## src/rtl/cpu_sequencer_if.sv

```systemverilog
// Memory handshake bundle between the multi-cycle sequencer and the
// instruction/data memories.
//   imem_req  : sequencer -> imem, fetch request (held for the whole fetch)
//   imem_ack  : imem -> sequencer, fetch data valid this cycle
//   dmem_req  : sequencer -> dmem, data access request
//   dmem_we   : sequencer -> dmem, write enable, meaningful only with dmem_req
//   dmem_ack  : dmem -> sequencer, data access completes this cycle
interface cpu_sequencer_if;
    logic imem_req;
    logic imem_ack;
    logic dmem_req;
    logic dmem_we;
    logic dmem_ack;

    modport master (
        output imem_req,
        input  imem_ack,
        output dmem_req,
        output dmem_we,
        input  dmem_ack
    );

    modport slave (
        input  imem_req,
        output imem_ack,
        input  dmem_req,
        input  dmem_we,
        output dmem_ack
    );
endinterface

```

## src/rtl/cpu_sequencer.sv

```systemverilog
// Multi-cycle sequencer for the RV32I datapath. Walks each instruction
// through FETCH, DECODE, EXEC, optional MEM and WB, issues the memory
// handshakes, gates the decoder's write strobes so each fires once per
// instruction, counts retired instructions and traps stuck memory accesses
// into a sticky FAULT state that only reset leaves.
// Ports:
//   clk, rst           : clock, synchronous active-high reset
//   start, halt_req    : leave IDLE / return to IDLE after the next retire
//   bus (master)       : imem/dmem request-acknowledge handshakes
//   ir_load            : instruction register load pulse (imem_ack in FETCH)
//   dec_*              : per-instruction flags from the instruction decoder
//   rf_we, pc_we       : register-file and PC write strobes (WB only)
//   retire, instret    : retire pulse and retired-instruction counter
//   state, fault       : FSM state code and sticky fault flag
module cpu_sequencer #(
    parameter int TIMEOUT_CYCLES = 16,
    parameter int WAIT_W         = 5,
    parameter int CNT_W          = 32
) (
    input  logic             clk,
    input  logic             rst,
    input  logic             start,
    input  logic             halt_req,
    cpu_sequencer_if.master  bus,
    output logic             ir_load,
    input  logic             dec_w_en_rf,
    input  logic             dec_wr_en_dmem,
    input  logic             dec_is_load,
    input  logic             dec_illegal,
    output logic             rf_we,
    output logic             pc_we,
    output logic             retire,
    output logic [CNT_W-1:0] instret,
    output logic [2:0]       state,
    output logic             fault
);
    typedef enum logic [2:0] {
        S_IDLE   = 3'd0,
        S_FETCH  = 3'd1,
        S_DECODE = 3'd2,
        S_EXEC   = 3'd3,
        S_MEM    = 3'd4,
        S_WB     = 3'd5,
        S_FAULT  = 3'd6,
        S_UNUSED = 3'd7
    } state_t;

    // Watchdog value seen in the last permitted ack-less cycle.
    localparam logic [WAIT_W-1:0] WAIT_LAST = WAIT_W'(TIMEOUT_CYCLES - 1);

    state_t             state_reg;
    state_t             state_next;
    logic [WAIT_W-1:0]  wait_reg;
    logic [WAIT_W-1:0]  wait_next;
    logic [CNT_W-1:0]   instret_reg;
    logic               imem_req_reg;
    logic               dmem_req_reg;
    logic               wb_reg;
    logic               fault_reg;
    logic               limit_hit;

    assign limit_hit = (TIMEOUT_CYCLES != 0) && (wait_reg == WAIT_LAST);

    // The watchdog is zero in every state except while a FETCH or MEM is
    // waiting, so each entry into those states starts from zero. An ack is
    // checked before the limit, so an ack in the final cycle still wins.
    always_comb begin
        state_next = state_reg;
        wait_next  = '0;
        case (state_reg)
            S_IDLE: begin
                if (start) state_next = S_FETCH;
            end
            S_FETCH: begin
                if (bus.imem_ack)   state_next = S_DECODE;
                else if (limit_hit) state_next = S_FAULT;
                else                wait_next  = wait_reg + WAIT_W'(1);
            end
            S_DECODE: begin
                state_next = dec_illegal ? S_FAULT : S_EXEC;
            end
            S_EXEC: begin
                state_next = (dec_is_load || dec_wr_en_dmem) ? S_MEM : S_WB;
            end
            S_MEM: begin
                if (bus.dmem_ack)   state_next = S_WB;
                else if (limit_hit) state_next = S_FAULT;
                else                wait_next  = wait_reg + WAIT_W'(1);
            end
            S_WB: begin
                state_next = halt_req ? S_IDLE : S_FETCH;
            end
            S_FAULT: begin
                state_next = S_FAULT;
            end
            default: begin
                state_next = S_FAULT;
            end
        endcase
    end

    // Moore outputs are registered from the next state so they line up
    // exactly with the state they belong to.
    always_ff @(posedge clk) begin
        if (rst) begin
            state_reg    <= S_IDLE;
            wait_reg     <= '0;
            instret_reg  <= '0;
            imem_req_reg <= 1'b0;
            dmem_req_reg <= 1'b0;
            wb_reg       <= 1'b0;
            fault_reg    <= 1'b0;
        end else begin
            state_reg    <= state_next;
            wait_reg     <= wait_next;
            if (state_reg == S_WB) begin
                instret_reg <= instret_reg + CNT_W'(1);
            end
            imem_req_reg <= (state_next == S_FETCH);
            dmem_req_reg <= (state_next == S_MEM);
            wb_reg       <= (state_next == S_WB);
            fault_reg    <= (state_next == S_FAULT);
        end
    end

    // Decoder flags are only honoured inside the state that owns them.
    assign bus.imem_req = imem_req_reg;
    assign bus.dmem_req = dmem_req_reg;
    assign bus.dmem_we  = dmem_req_reg & dec_wr_en_dmem;
    assign ir_load      = imem_req_reg & bus.imem_ack;
    assign rf_we        = wb_reg & dec_w_en_rf;
    assign pc_we        = wb_reg;
    assign retire       = wb_reg;
    assign instret      = instret_reg;
    assign state        = state_reg;
    assign fault        = fault_reg;
endmodule
```

## src/flat_wrapper.sv

```systemverilog
// flat-port wrapper written by rule: the top's interface ports become plain ports
module cpu_sequencer_flat 
#(
    parameter int TIMEOUT_CYCLES = 16,
    parameter int WAIT_W         = 5,
    parameter int CNT_W          = 32
)
  (clk, rst, start, halt_req, ir_load, dec_w_en_rf, dec_wr_en_dmem, dec_is_load, dec_illegal, rf_we, pc_we, retire, instret, state, fault, bus_imem_req, bus_imem_ack, bus_dmem_req, bus_dmem_we, bus_dmem_ack);
  cpu_sequencer_if bus_i ();
  input  logic clk;
  input  logic rst;
  input  logic start;
  input  logic halt_req;
  output logic ir_load;
  input  logic dec_w_en_rf;
  input  logic dec_wr_en_dmem;
  input  logic dec_is_load;
  input  logic dec_illegal;
  output logic rf_we;
  output logic pc_we;
  output logic retire;
  output logic [CNT_W-1:0] instret;
  output logic [2:0] state;
  output logic fault;
  output wire logic [$bits(bus_i.imem_req)-1:0] bus_imem_req;
  input wire logic [$bits(bus_i.imem_ack)-1:0] bus_imem_ack;
  output wire logic [$bits(bus_i.dmem_req)-1:0] bus_dmem_req;
  output wire logic [$bits(bus_i.dmem_we)-1:0] bus_dmem_we;
  input wire logic [$bits(bus_i.dmem_ack)-1:0] bus_dmem_ack;
  assign bus_imem_req = bus_i.imem_req;
  assign bus_i.imem_ack = bus_imem_ack;
  assign bus_dmem_req = bus_i.dmem_req;
  assign bus_dmem_we = bus_i.dmem_we;
  assign bus_i.dmem_ack = bus_dmem_ack;
  cpu_sequencer #(.TIMEOUT_CYCLES(TIMEOUT_CYCLES), .WAIT_W(WAIT_W), .CNT_W(CNT_W)) u_core (.clk(clk), .rst(rst), .start(start), .halt_req(halt_req), .bus(bus_i), .ir_load(ir_load), .dec_w_en_rf(dec_w_en_rf), .dec_wr_en_dmem(dec_wr_en_dmem), .dec_is_load(dec_is_load), .dec_illegal(dec_illegal), .rf_we(rf_we), .pc_we(pc_we), .retire(retire), .instret(instret), .state(state), .fault(fault));
endmodule
```

## config.mk

```make
export PLATFORM = ihp-sg13g2
export DESIGN_NAME = cpu_sequencer_flat
export DESIGN_NICKNAME = d
export VERILOG_FILES = /design/src/rtl/cpu_sequencer_if.sv /design/src/rtl/cpu_sequencer.sv /design/src/flat_wrapper.sv
export SDC_FILE = /design/constraint.sdc
export NUM_CORES = 1
export LEC_CHECK = 0
export ABC_CLOCK_PERIOD_IN_PS = 1560
export BUFFER_PORTS_ARGS = -buffer_cell sg13g2_buf_4
export CORE_UTILIZATION = 54
export DETAILED_ROUTE_END_ITERATION = 8
export GPL_TIMING_DRIVEN = 0
export PLACE_DENSITY_LB_ADDON = 0.15
export SYNTH_ARGS = -nofsm -noshare
export SYNTH_HDL_FRONTEND = slang
export SYNTH_SLANG_ARGS = --single-unit
export TNS_END_PERCENT = 5
```

## constraint.sdc

```tcl
create_clock -name clk -period 1.56 [get_ports clk]
set_clock_uncertainty 0.05 [all_clocks]
set_input_delay 0.078 -clock clk [delete_from_list [all_inputs] [get_ports clk]]
set_output_delay 0.078 -clock clk [all_outputs]
set_load 0.02 [all_outputs]
```

## ihp-sg13g2_excerpts/config.mk

```make
# From ihp-sg13g2/config.mk (excerpt)
# A value set with ?= is a default, which the design's own settings replace.
export DONT_USE_CELLS += \
sg13g2_lgcp_1 \
sg13g2_sighold \
sg13g2_slgcp_1 \
sg13g2_dfrbp_2
export CORE_MARGIN ?= 17.5
export PLACE_DENSITY ?= 0.65
export MIN_ROUTING_LAYER    ?= Metal2
export MAX_ROUTING_LAYER    ?= Metal5
```

## ihp-sg13g2_excerpts/tech.lef

```lef
# From ihp-sg13g2/lef/sg13g2_tech.lef (excerpt)
LAYER Metal1
  TYPE ROUTING ;
  DIRECTION HORIZONTAL ;
  PITCH 0.42 ;
  WIDTH 0.16 ;
END Metal1
LAYER Metal2
  TYPE ROUTING ;
  DIRECTION VERTICAL ;
  PITCH 0.48 ;
  WIDTH 0.20 ;
END Metal2
LAYER Metal3
  TYPE ROUTING ;
  DIRECTION HORIZONTAL ;
  PITCH 0.42 ;
  WIDTH 0.20 ;
END Metal3
LAYER Metal4
  TYPE ROUTING ;
  DIRECTION VERTICAL ;
  PITCH 0.48 ;
  WIDTH 0.20 ;
END Metal4
LAYER Metal5
  TYPE ROUTING ;
  DIRECTION HORIZONTAL ;
  PITCH 0.42 ;
  WIDTH 0.20 ;
END Metal5
# From ihp-sg13g2/lef/sg13g2_stdcell.lef (excerpt)
SITE CoreSite
  CLASS CORE ;
  SIZE 0.48 BY 3.78 ;
END CoreSite
```

## ihp-sg13g2_excerpts/setRC.tcl

```tcl
# From ihp-sg13g2/setRC.tcl (excerpt)
# Resistance in kohm and capacitance in pF, per um of wire. Final timing uses extracted values instead.
set_layer_rc -layer Metal2 -resistance 2.53519E-03 -capacitance 1.69121E-04
set_layer_rc -layer Metal3 -resistance 1.54329E-03 -capacitance 1.82832E-04
set_layer_rc -layer Metal4 -resistance 6.31424E-04 -capacitance 1.66454E-04
set_layer_rc -layer Metal5 -resistance 6.84051E-04 -capacitance 8.57431E-05
set_wire_rc -signal -resistance 2.07259E-03 -capacitance 1.73072E-04
set_wire_rc -clock -resistance 2.48603E-03 -capacitance 1.44812E-04
```

## ihp-sg13g2_excerpts/cells.lib

```liberty
/* An excerpt, not the whole library; the values are those that the flow read. Cells: for some kinds
   of gate, the type with the most total area after synthesis (run 1). It also covers part of the
   worst setup path after layout (run 1). Some of that path's arcs have their delay table, in full.
   Other cells, attributes and tables are omitted. */
/* ihp-sg13g2/lib/sg13g2_stdcell_typ_1p20V_25C.lib */
library (sg13g2_stdcell_typ_1p20V_25C) {
  delay_model : table_lookup;
  capacitive_load_unit (1,pf);
  leakage_power_unit : "1pW";
  time_unit : "1ns";
  voltage_unit : "1V";
  nom_temperature : 25;
  nom_voltage : 1.2;
  operating_conditions (sg13g2_stdcell_typ_1p20V_25C) {
    process : 1;
    temperature : 25;
    voltage : 1.2;
  }
  lu_table_template (TIMING_DELAY_7x7ds1) {
    variable_1 : input_net_transition;
    variable_2 : total_output_net_capacitance;
  }
  cell (sg13g2_a21oi_1) {
    area : 9.072;
    cell_leakage_power : 114.477;
    pin (Y) {
      direction : "output";
      function : "!((A1*A2)+B1)";
      timing () {
        related_pin : "A2";
        timing_sense : negative_unate;
        timing_type : combinational;
        cell_rise (TIMING_DELAY_7x7ds1) {
          index_1 ("0.0186, 0.0966, 0.174, 0.3294, 0.6408, 1.263, 2.5074");
          index_2 ("0.001, 0.0234, 0.039, 0.0648, 0.108, 0.18, 0.3");
          values ( \
            "0.0549455, 0.186451, 0.276798, 0.42621, 0.675843, 1.09195, 1.7847", \
            "0.0831245, 0.219637, 0.310125, 0.459486, 0.709508, 1.12567, 1.81979", \
            "0.100136, 0.247476, 0.338835, 0.488364, 0.738427, 1.15533, 1.84734", \
            "0.12236, 0.296557, 0.393826, 0.546295, 0.796906, 1.21322, 1.90683", \
            "0.149599, 0.375366, 0.487611, 0.654506, 0.914106, 1.33362, 2.02739", \
            "0.180584, 0.486707, 0.627909, 0.826543, 1.11728, 1.56075, 2.26428", \
            "0.221985, 0.635455, 0.826465, 1.08257, 1.43728, 1.94731, 2.70578" \
          );
        }
      }
    }
    pin (A1) {
      direction : "input";
      capacitance : 0.00301392;
    }
    pin (A2) {
      direction : "input";
      capacitance : 0.00304949;
    }
    pin (B1) {
      direction : "input";
      capacitance : 0.00287829;
    }
  }
  cell (sg13g2_dfrbpq_1) {
    area : 48.9888;
    cell_leakage_power : 510.516;
    pin (Q) {
      direction : "output";
      function : "IQ";
    }
    pin (CLK) {
      direction : "input";
      capacitance : 0.00276968;
    }
    pin (D) {
      direction : "input";
      capacitance : 0.00141962;
    }
    pin (RESET_B) {
      direction : "input";
      capacitance : 0.00508666;
    }
    ff (IQ,IQN) {
      clear : "RESET_B'";
      clocked_on : "CLK";
      next_state : "D";
    }
  }
  cell (sg13g2_nand4_1) {
    area : 10.8864;
    cell_leakage_power : 91.5718;
    pin (Y) {
      direction : "output";
      function : "!(A*B*C*D)";
    }
    pin (A) {
      direction : "input";
      capacitance : 0.00287103;
    }
    pin (B) {
      direction : "input";
      capacitance : 0.00301034;
    }
    pin (C) {
      direction : "input";
      capacitance : 0.00302907;
    }
    pin (D) {
      direction : "input";
      capacitance : 0.00299934;
    }
  }
  cell (sg13g2_nor2_1) {
    area : 7.2576;
    cell_leakage_power : 82.9235;
    pin (Y) {
      direction : "output";
      function : "!(A+B)";
    }
    pin (A) {
      direction : "input";
      capacitance : 0.00304068;
    }
    pin (B) {
      direction : "input";
      capacitance : 0.00291906;
    }
  }
  cell (sg13g2_nor4_2) {
    area : 21.7728;
    pin (Y) {
      direction : "output";
      function : "!(A+B+C+D)";
      timing () {
        related_pin : "C";
        timing_sense : negative_unate;
        timing_type : combinational;
        cell_rise (TIMING_DELAY_7x7ds1) {
          index_1 ("0.0186, 0.0966, 0.174, 0.3294, 0.6408, 1.263, 2.5074");
          index_2 ("0.001, 0.0468, 0.078, 0.1296, 0.216, 0.36, 0.6");
          values ( \
            "0.0914896, 0.366506, 0.550948, 0.855455, 1.36546, 2.2153, 3.6316", \
            "0.115165, 0.392629, 0.577629, 0.883228, 1.39341, 2.24354, 3.6603", \
            "0.13108, 0.416917, 0.602156, 0.908036, 1.41844, 2.26848, 3.6865", \
            "0.153907, 0.466131, 0.653109, 0.959166, 1.47017, 2.32141, 3.73868", \
            "0.184139, 0.555214, 0.753106, 1.06475, 1.57717, 2.42881, 3.84633", \
            "0.230443, 0.693614, 0.92144, 1.25852, 1.78741, 2.64101, 4.05772", \
            "0.308915, 0.898428, 1.17894, 1.57503, 2.16212, 3.05847, 4.48963" \
          );
        }
      }
    }
    pin (A) {
      direction : "input";
      capacitance : 0.00575888;
    }
    pin (B) {
      direction : "input";
      capacitance : 0.00571716;
    }
    pin (C) {
      direction : "input";
      capacitance : 0.00567206;
    }
    pin (D) {
      direction : "input";
      capacitance : 0.00553397;
    }
  }
  cell (sg13g2_xor2_1) {
    area : 14.5152;
    cell_leakage_power : 184.817;
    pin (X) {
      direction : "output";
      function : "(A^B)";
    }
    pin (A) {
      direction : "input";
      capacitance : 0.00574527;
    }
    pin (B) {
      direction : "input";
      capacitance : 0.00513561;
    }
  }
}
```

After elaboration in Yosys (flattened, before gate mapping). Index checks and enable logic that the tools add are counted. W data, S select, Z words.

Bits in registers: 44. Input bits: 10. Output and inout port bits: 43. Word-level logic and storage cells: 36.

Add/sub/neg operators: 2. Equal/unequal tests: 10. Mux-type cells: 12. Bitwise logic cells: 3. Reductions and logical operators: 2.

Operator list (number): $add A32 B1 Y32 const B (1); $pmux W3 S6 (1); $eq A3 B3 Y1 const B (5); $mux W3 (5); $mux W5 (3); $pmux W5 S2 (1); $eq A3 B1 Y1 const B (2); $eq A3 B2 Y1 const B (2); $add A5 B1 Y5 const B (1); $eq A5 B4 Y1 const B (1); $and A1 B1 Y1 (3); $logic_not A3 Y1 (1); $mux W1 (2); $logic_or A1 B1 Y1 (1).

Depth between registers and ports, before layout. Gate-level depths: netlist (run 1).

Word-level depth: 5. Mapped depth: 6. Gate-level depth less buffers: 5.

Worst setup path before layout (run 1). OpenSTA, ideal clock, no wires.

Path type: register to register. Start: register u_core.instret_reg[4], in the netlist u_core.instret[4]. End: register u_core.instret_reg[30], in the netlist u_core.instret[30]. Setup time: 0.126 ns. Arrival: 1.279 ns. Required time: 1.384 ns. Slack: 0.105 ns. Stages on the path, launching flop included: 6. Buffers on the path: 0. Period minus slack after synthesis: 1.455 ns. Cells stage by stage: dfrbpq_1 nand4_1 nor4_2 nand4_1 or3_1 a21oi_1.

Cells in the longest elaborated chain, start to end: 1.

RTL lines: start: declaration (line cpu_sequencer.sv:55) `logic [CNT_W-1:0] instret_reg;`; start signal: assignment (line cpu_sequencer.sv:117) `instret_reg <= instret_reg + CNT_W'(1);`; $add A32 B1 Y32 (line cpu_sequencer.sv:117).

Every way passes these cells. A chain may end at the register's enable or synchronous reset.

Final worst setup path (run 1).
Start: register u_core.instret_reg[8], in the netlist u_core.instret[8]. End: register u_core.instret_reg[23], in the netlist u_core.instret[23].

Same word-level chain as after synthesis.

Use of the excerpt's cells after synthesis (run 1).
Instances and area: dfrbpq_1 (number 44, area of all instances 2155.5 µm²); xor2_1 (number 22, area of all instances 319.3 µm²); nor2_1 (number 42, area of all instances 304.8 µm²); nand4_1 (number 15, area of all instances 163.3 µm²); a21oi_1 (number 11, area of all instances 99.8 µm²); nor4_2 (number 3, area of all instances 65.3 µm²); types not in the excerpt (18) (number 90, area of all instances 851.0 µm²); all cells (number 227, area of all instances 3959.0 µm²).

Slew, load and delay along the final worst setup path (run 1). With extracted wires. A load is pins plus wire; the timer also models wire resistance, so a delay can differ from the table's value at that load.

Path type: register to register. Launch clock arrival: 0.2238 ns.

Arcs: dfrbpq_1 (pins CLK -> Q, edge in and out rise -> rise, input wire delay 0.0000 ns, input transition 0.0440 ns, load 0.0146 pF, cell delay 0.2083 ns, arrival at the output 0.4321 ns); buf_8 (pins A -> X, edge in and out rise -> rise, input wire delay 0.0002 ns, input transition 0.0678 ns, load 0.0142 pF, cell delay 0.0849 ns, arrival at the output 0.5171 ns); buf_2 (pins A -> X, edge in and out rise -> rise, input wire delay 0.0001 ns, input transition 0.0228 ns, load 0.0330 pF, cell delay 0.1069 ns, arrival at the output 0.6242 ns); nand4_1 (pins A -> Y, edge in and out rise -> fall, input wire delay 0.0003 ns, input transition 0.0761 ns, load 0.0078 pF, cell delay 0.1320 ns, arrival at the output 0.7565 ns); nor4_2 (pins C -> Y, edge in and out fall -> rise, input wire delay 0.0001 ns, input transition 0.1229 ns, load 0.0105 pF, cell delay 0.1785 ns, arrival at the output 0.9351 ns); buf_2 (pins A -> X, edge in and out rise -> rise, input wire delay 0.0002 ns, input transition 0.1610 ns, load 0.0357 pF, cell delay 0.1682 ns, arrival at the output 1.1035 ns); nand3_1 (pins C -> Y, edge in and out rise -> fall, input wire delay 0.0003 ns, input transition 0.0843 ns, load 0.0096 pF, cell delay 0.1328 ns, arrival at the output 1.2366 ns); buf_4 (pins A -> X, edge in and out fall -> fall, input wire delay 0.0001 ns, input transition 0.1216 ns, load 0.0178 pF, cell delay 0.1197 ns, arrival at the output 1.3564 ns); or3_1 (pins C -> X, edge in and out fall -> fall, input wire delay 0.0001 ns, input transition 0.0314 ns, load 0.0040 pF, cell delay 0.1274 ns, arrival at the output 1.4840 ns); a21oi_1 (pins A2 -> Y, edge in and out fall -> rise, input wire delay 0.0000 ns, input transition 0.0366 ns, load 0.0032 pF, cell delay 0.0748 ns, arrival at the output 1.5588 ns).

Arrival: 1.5588 ns. Required time: 1.6095 ns. Slack: 0.0507 ns.

==> impl_metrics.ini, run 1 <==
[timing]
setup_ws_ps = 50.7
fin_hold_ws_ps = 81.4
max_freq_ghz = 0.663
fin_crit_ps = 1510
drv_slew = 0
rsz0062_at_grt = yes
min_period_over_period_pct = 96.8
setup_viol = 0
drv_fanout = 0
worst_pin_slew_ps = 266
slew-limit-headroom_pct = 89.4
hold_viol_final = 0

[final_layout]
fillers = 305
final_cell_mix = buf_4 (63), tiehi (44), nor2_1 (42), dfrbpq_1 (42), xor2_1 (22)
largest_reg_flops = 32
area_delta_synth_final_pct = 34.8
layout_commonest_cell = buf_4
layout-drive-gt1-share_pct = 21.1
n_antenna_cell = 0
nets = 359
final_util_pct = 75.5
layout.cells.non_filler = 351
fin_area_um2 = 5340

[clock_network]
cts_tree = done
root_buffer = buf_4
cts_buffers = 9
clock_sinks = 44
cts.path.max_buffers = 2
htree_levels = 3
path_clk_slew_ps = 50
insertion_delay_ps = 230

[drt]
drt-initial-drc-count = 90
drc_errors = 0
routed_wl_um = 7160
detail-route-antenna-nets = 0
wl_per_cell_um = 20.4
viasPerCell = 5.16
via_count = 1812
first_pass_iters = 4

[grt]
grt_overflow = 0
grt_max_degree = 9
track_usage_pct = 6.99
antenna_found_initial = 0
grt_pass1_vias = 1838
grt_pass1_wl_um = 11200

[worst_setup_path]
critPathKind = register to register
critPathLaunchType = register
cp.arrival_ps = 1560
worstSetupEndpointType = register
crit_top_cell = buf_2
ff2ff_setup_slack_ps = 50
max_stage_delay_ps = 210
crit_slowest_cell = dfrbpq_1
path_max_fanout = 8
crit_chain = buf_8, buf_2, nand4_1, nor4_2, buf_2, nand3_1, buf_4, or3_1, a21oi_1
critPathRequiredTime_ps = 1610

[power_and_ir_drop]
p_clk_share_pct = 21.5
comb_power_share_pct = 6.3
sw_frac_of_total_pct = 15.6
power_frac_seq_pct = 72.2
p_leak_nw = 143
switchingPower_mw = 0.337
ir_worst_vdd_mv = 2.85
internal_power_mw = 1.82
p_per_area_nw_per_um2 = 405

[yosys]
synth_cells = 227
synth_area_um2 = 3960
synth.yosys.seq_area_share_pct = 54.4
synth_seq_cells = 44
yosysWarningCount = 1
yosys.cell_types.count = 24
avgSynthCellArea_um2 = 17.4

[min_path]
hold_path.class = primary input to register

[placement]
place.gp.congestion = 0.485
place_ws_ps = -132
io_buffers = 52
hpwl_um = 5490
dpl_cell_area_um2 = 5080
dp_cells = 330

[die]
io_pins = 53
chipHeight_um = 121
die-area_um2 = 14600
fp.coreArea_um2 = 7070
n_tap_cell = 0
dieWidth_um = 121
start_util_pct = 56.0
row_count = 22

[run_status]
status = finished clean

[flow_run]
cap_violations = 0
[routing by layer]
layer	track usage [%]	vias up	part of all wire (%)	routed length [um]
Metal1	-	1007	-	-
Metal2	17.7	786	54	3870
Metal4	0	0	1.2	85
Metal5	0	-	0	0
Metal3	11.0	19	45	3210
[worst max-delay path: cells and delay by family (launching register included)]
kind                   cells  cell delay, ps
DFF                        1             210
buffers and inverters      4             480
AOI/OAI and AO/OA          1              70
and+or+nand+nor            4             570
[final timing paths]
kind,start,endpoint,depth (start not counted)
hold reg to reg,u_core.wait_reg[4]$_SDFF_PP0_,u_core.wait_reg[4]$_SDFF_PP0_,2
setup / recovery,u_core.instret[8]$_SDFFE_PP0P_,u_core.instret[23]$_SDFFE_PP0P_,9
hold / removal,bus_imem_ack,u_core.bus.dmem_req$_SDFF_PP0_,3
setup reg to reg,u_core.instret[8]$_SDFFE_PP0P_,u_core.instret[23]$_SDFFE_PP0P_,9
[kinds of logic (layout without fill, tap and decap cells)]
logic type	Yosys count	count (layout)	share of synthesized area [%]
simple gates	113	113	26.2
flops	44	44	54.4
xor+xnor	30	30	11.0
compound gates	22	22	5.04
buf+inv	17	98	3.12
other cells	1	44	0.183
[final cells by class]
class	count	area, um^2	share of cell area, %
Clock buffer	9	131	2.45
Multi-Input combinational cell	165	1680	31.5
Clock inverter	4	21.8	0.408
Timing Repair Buffer	68	902	16.9
Inverter	9	49.0	0.918
Buffer	8	74.4	1.39
Tie cell	44	319	5.98
Sequential cell	44	2160	40.5
[synth_stat cells (all sizes together)]
cell type | instances | area share, %
and2 | 6 | 1.4
or3 | 7 | 2.2
and3 | 1 | 0.32
nor3 | 2 | 0.46
nor4 | 7 | 2.7
o21ai | 11 | 2.5
buf | 8 | 1.9
nor2b | 4 | 0.92
nor2 | 42 | 7.7
or2 | 1 | 0.23
tiehi | 1 | 0.18
a21oi | 11 | 2.5
nand3b | 1 | 0.32
nand3 | 13 | 3.0
inv | 9 | 1.2
xor2 | 22 | 8.1
nand4 | 15 | 4.1
nand2b | 1 | 0.23
and4 | 1 | 0.37
xnor2 | 8 | 2.9
nand2 | 12 | 2.2
dfrbpq | 44 | 54
[timing repair]
action,CTS,global route
hold buffers,1,0
endpoints found under the setup margin,8,20
resized for setup,2,4
pin swaps,4,3
endpoints found under the hold margin,1,0
setup buffers,1,6
[power by group through the flow]
stage          clock network, mW  registers [mW]  logic (mW)
2_1_floorplan                  0            1.58      0.0658
3_3_place_gp                   0            1.58       0.127
3_5_place_dp                   0            1.58       0.133
4_1_cts                    0.479            1.56       0.135
5_1_grt                    0.525            1.56       0.154
6_report                   0.464            1.56       0.137
[per-stage QoR]
| stage | power [mW] | setup TNS, ps |
|---|---|---|
| 6_report | 2.16 | 0 |
| 5_1_grt | 2.24 | -176 |
| 4_1_cts | 2.17 | -1.29 |
| 3_5_place_dp | 1.71 | -682 |
| 3_3_place_gp | 1.70 | -671 |
| 2_1_floorplan | 1.65 | 0 |
Note: power is estimated with default switching activity, not from simulation.
==> inputs of run 2 (changes only) <==
- ABC_CLOCK_PERIOD_IN_PS: 1560 -> 1500
- clock period: 1.56 -> 1.5 ns (I/O delays scaled with it)
==> impl_metrics.ini, run 2 (same netlist as run 1, synthesis figures left out) <==
[run_status]
status = finished clean

[power_and_ir_drop]
power_frac_seq_pct = 72.1
totalPowerFinal_mw = 2.25
internal_power_mw = 1.90
p_leak_nw = 139
p_per_area_nw_per_um2 = 416
comb_power_share_pct = 6.3
switchingPower_mw = 0.354
sw_frac_of_total_pct = 15.7
ir_worst_vdd_mv = 2.88
p_clk_share_pct = 21.6

[final_layout]
layout_commonest_cell = buf_4
area_delta_synth_final_pct = 36.8
fin_area_um2 = 5420
final_cell_mix = buf_4 (64), tiehi (44), nor2_1 (42)
layout-drive-gt1-share_pct = 22.2
nets = 368
fillers = 301
largest_reg_flops = 32
n_antenna_cell = 0

[drt]
detail-route-antenna-nets = 0
viasPerCell = 5.19
drt-initial-drc-count = 95
first_pass_iters = 4
metal2_length_um = 4060
wl_per_cell_um = 20.5
wl_metal3_um = 3210
drc_errors = 0
routed_wl_um = 7370
via_count = 1867
dr_wl_metal4_um = 94

[worst_setup_path]
path_max_fanout = 8
crit_slowest_cell = dfrbpq_2
crit_start = u_core.instret[8]$_SDFFE_PP0P_
critPathLaunchType = register
path_delay_family = simple AND/OR/NAND/NOR gates
ff2ff_setup_slack_ps = 90
critPathRequiredTime_ps = 1550
crit_chain = buf_8, buf_4, nand4_1, nor4_2, buf_2, nand4_1, buf_4, or3_1, a21oi_1
cp_num_buf_inv = 4
cp.arrival_ps = 1460
r2r-start = u_core.instret[8]$_SDFFE_PP0P_
critPathKind = register to register
max_stage_delay_ps = 200
worstSetupEndpointType = register

[placement]
io_buffers = 52
place_ws_ps = -192
dpl_cell_area_um2 = 5080
hpwl_um = 5490
place.gp.congestion = 0.485

[grt]
track_usage_pct = 7.17
grt_max_degree = 9
grt_overflow = 0
grt_pass1_wl_um = 11600
antenna_found_initial = 0
grt_pass1_vias = 1877

[timing]
setup_ws_ps = 90.7
worst_pin_slew_ps = 249
min_period_over_period_pct = 94.0
drv_slew = 0
slew-limit-headroom_pct = 90.1
drv_fanout = 0
setup_viol = 0
hold_viol_final = 0
fin_crit_ps = 1410
max_freq_ghz = 0.710

[die]
io_pins = 53
fp.coreArea_um2 = 7070
dieWidth_um = 121
die-area_um2 = 14600
chipHeight_um = 121
n_tap_cell = 0
start_util_pct = 56.0
row_count = 22

[clock_network]
insertion_delay_ps = 230
clock_sinks = 44
cts_buffers = 9
root_buffer = buf_4
cts_tree = done
cts.path.max_buffers = 2
htree_levels = 3
path_clk_slew_ps = 40

[flow_run]
cap_violations = 0

[min_path]
min_from = bus_imem_ack
hold_path.class = primary input to register
run 2: worst paths after layout:
path	end	depth (start not counted)
worst min-delay path	u_core.bus.dmem_req$_SDFF_PP0_	3
worst min register to register	u_core.wait_reg[4]$_SDFF_PP0_	2
worst max-delay path	u_core.instret[30]$_SDFFE_PP0P_	9
worst max register to register	u_core.instret[30]$_SDFFE_PP0P_	9
run 2: per-stage QoR:
stage / utilization (%) / instances / hold slack, ps / setup TNS [ps]
after floorplan: - / 270 / 95.7 / 0
after global placement: 71.1 / 322 / 190 / -1140
after detailed placement: 72.0 / 330 / 194 / -1180
after CTS: 75.8 / 355 / 69.2 / 0
after global routing: 76.7 / 360 / 67.5 / -35.4
final: 76.7 / 360 / 73.3 / 0
run 2: worst register-to-register path: stages, from the launching register on:
cell and delay, ps:
dfrbpq_2 200, buf_8 70, buf_4 100, nand4_1 120, nor4_2 150, buf_2 130
nand4_1 140, buf_4 130, or3_1 130, a21oi_1 70
run 2: power by group through the flow:
stage,registers [mW],logic (mW),clock network (mW)
2_1_floorplan,1.65,0.0684,0
3_3_place_gp,1.64,0.132,0
3_5_place_dp,1.64,0.138,0
4_1_cts,1.62,0.140,0.498
5_1_grt,1.62,0.160,0.545
6_report,1.62,0.143,0.486
run 2: timing repair:
action | 4_1_cts | 5_1_grt
endpoints found under the setup margin | 12 | 21
setup buffers | 11 | 5
pin swaps | 5 | 3
hold buffers | 1 | 0
hold endpoints to repair | 1 | 0
resized for setup | 3 | 10
run 2: routing by layer:
| metal | vias to the layer above | part of all wire, % | track usage (%) |
|---|---|---|---|
| Metal1 | 1025 | - | - |
| Metal2 | 818 | 55 | 18.4 |
| Metal3 | 24 | 44 | 11.2 |
| Metal4 | 0 | 1.3 | 0 |
| Metal5 | - | 0 | 0 |
run 2: layout make-up:
class	count	area [um^2]	share of cell area, %
inverters	9	49.0	0.904
clock buffers	9	131	2.41
tie cells	44	319	5.89
flip-flops and latches	44	2160	40.0
clock inverters	4	21.8	0.402
multi-input cells	165	1680	31.0
repair buffers	77	976	18.0
plain buffers	8	76.2	1.41
==> inputs of run 3 (changes only) <==
==> constraint.sdc (replaced) <==
create_clock -name clk -period 1.5 [get_ports clk]
set_clock_uncertainty 0.05 [all_clocks]
set_input_delay 0 -clock clk [delete_from_list [all_inputs] [get_ports clk]]
set_output_delay 0 -clock clk [all_outputs]
set_load 0.02 [all_outputs]
==> impl_metrics.ini, run 3 (same netlist as run 1, synthesis figures left out) <==
[run_status]
status = finished clean

[die]
fp.coreArea_um2 = 7070
io_pins = 53
n_tap_cell = 0
dieWidth_um = 121
die-area_um2 = 14600
row_count = 22
chipHeight_um = 121
start_util_pct = 56.0

[worst_setup_path]
crit_slowest_cell = dfrbpq_2
r2r-start = u_core.instret[8]$_SDFFE_PP0P_
r2r_end = u_core.instret[30]$_SDFFE_PP0P_
ff2ff_setup_slack_ps = 90
path_max_fanout = 8
path_delay_family = simple AND/OR/NAND/NOR gates
worstSetupEndpointType = register
cp_num_buf_inv = 4
critPathLaunchType = register
critPathKind = register to register
crit_chain = buf_8, buf_4, nand4_1, nor4_2, buf_2, nand4_1, buf_4, or3_1, a21oi_1
worst_r2r_path_depth = 9
critPathRequiredTime_ps = 1550
max_stage_delay_ps = 200
cp.arrival_ps = 1460

[flow_run]
cap_violations = 0

[final_layout]
largest_reg_flops = 32
final_util_pct = 76.9
area_delta_synth_final_pct = 37.3
nets = 369
multi_input_area_um2 = 1680
n_antenna_cell = 0
fillers = 299
layout-drive-gt1-share_pct = 22.2
layout_commonest_cell = buf_4
final_cell_mix = buf_4 (64), tiehi (44), nor2_1 (42)
ff_latch_area_um2 = 2160

[timing]
max_freq_ghz = 0.709
setup_ws_ps = 89.6
drv_fanout = 0
min_period_over_period_pct = 94.0
hold_viol_final = 0
setup_viol = 0
drv_slew = 0
slew-limit-headroom_pct = 90.1
worst_pin_slew_ps = 249
fin_hold_ws_ps = 69.8
fin_crit_ps = 1410

[drt]
first_pass_iters = 4
via_count = 1869
drt-initial-drc-count = 101
routed_wl_um = 7370
detail-route-antenna-nets = 0
wl_per_cell_um = 20.4
viasPerCell = 5.18
drc_errors = 0

[placement]
place.gp.congestion = 0.485
hpwl_um = 5490
io_buffers = 52
place_ws_ps = -192

[min_path]
hold_path_depth = 6
hold_path.class = primary input to register
min_from = dec_illegal
hold_path_end = u_core.bus.imem_req$_SDFF_PP0_

[power_and_ir_drop]
p_per_area_nw_per_um2 = 415
ir_worst_vdd_mv = 2.88
totalPowerFinal_mw = 2.25
p_leak_nw = 139

[grt]
track_usage_pct = 7.19
grt_max_degree = 9
antenna_found_initial = 0
grt_overflow = 0
grt_pass1_wl_um = 11600
grt_pass1_vias = 1879

[clock_network]
path_clk_slew_ps = 40
clock_sinks = 44
cts_tree = done
root_buffer = buf_4
cts.path.max_buffers = 2
htree_levels = 3
insertion_delay_ps = 230
cts_buffers = 9
## run 3: worst max-delay path by stage
stage                                               from                         endpoint  depth (start not counted)
after floorplan           u_core.instret[4]$_SDFFE_PP0P_  u_core.instret[30]$_SDFFE_PP0P_                          5
after global placement    u_core.instret[3]$_SDFFE_PP0P_  u_core.instret[31]$_SDFFE_PP0P_                          5
after detailed placement      u_core.state[2]$_SDFF_PP0_  u_core.instret[30]$_SDFFE_PP0P_                          6
after CTS                 u_core.instret[8]$_SDFFE_PP0P_  u_core.instret[27]$_SDFFE_PP0P_                          9
after global routing      u_core.instret[8]$_SDFFE_PP0P_  u_core.instret[25]$_SDFFE_PP0P_                          9
final                     u_core.instret[8]$_SDFFE_PP0P_  u_core.instret[30]$_SDFFE_PP0P_                          9
## run 3: repair_timing
action | in CTS | in global routing
cloned | 0 | 0
pin swaps | 5 | 3
setup buffers | 11 | 5
hold buffers | 2 | 0
resized for setup | 3 | 10
endpoints found under the setup margin | 12 | 21
endpoints found under the hold margin | 3 | 0
## run 3: area by class of cell
class,instances,share of cell area (%)
buffer,8,1.40
sequential,44,39.8
tie,44,5.88
clock inverter,4,0.401
multi-input combinational,165,30.9
timing repair buffer,78,18.3
inverter,9,0.902
clock buffer,9,2.40
## run 3: where the power goes
part,internal [mW],total [mW],switching (mW)
logic,0.0610,0.144,0.0831
registers,1.61,1.62,0.0136
clock network,0.228,0.485,0.257
total,1.90,2.25,0.353
## run 3: worst reg2reg max path, stage by stage, from the launching register on
cell and delay [ps]:
dfrbpq_2 200, buf_8 70, buf_4 100, nand4_1 120, nor4_2 150, buf_2 130, nand4_1 140, buf_4 130
or3_1 130, a21oi_1 70
## run 3: per-layer routing
metal   routed length [um]  vias up  share of wire [%]  global-route usage [%]
Metal5                   0        -                  0                       0
Metal1                   -     1027                  -                       -
Metal3                3210       29                 44                    11.2
Metal4                  99        0                1.3                       0
Metal2                4060      813                 55                    18.4
## run 3: per-stage QoR
step / cell area [um^2] / setup TNS, ps / cells
2_1_floorplan: 4270 / 0 / 270
3_3_place_gp: 5030 / -1140 / 322
3_5_place_dp: 5080 / -1180 / 330
4_1_cts: 5370 / 0 / 356
5_1_grt: 5430 / -35.4 / 361
6_report: 5430 / 0 / 361
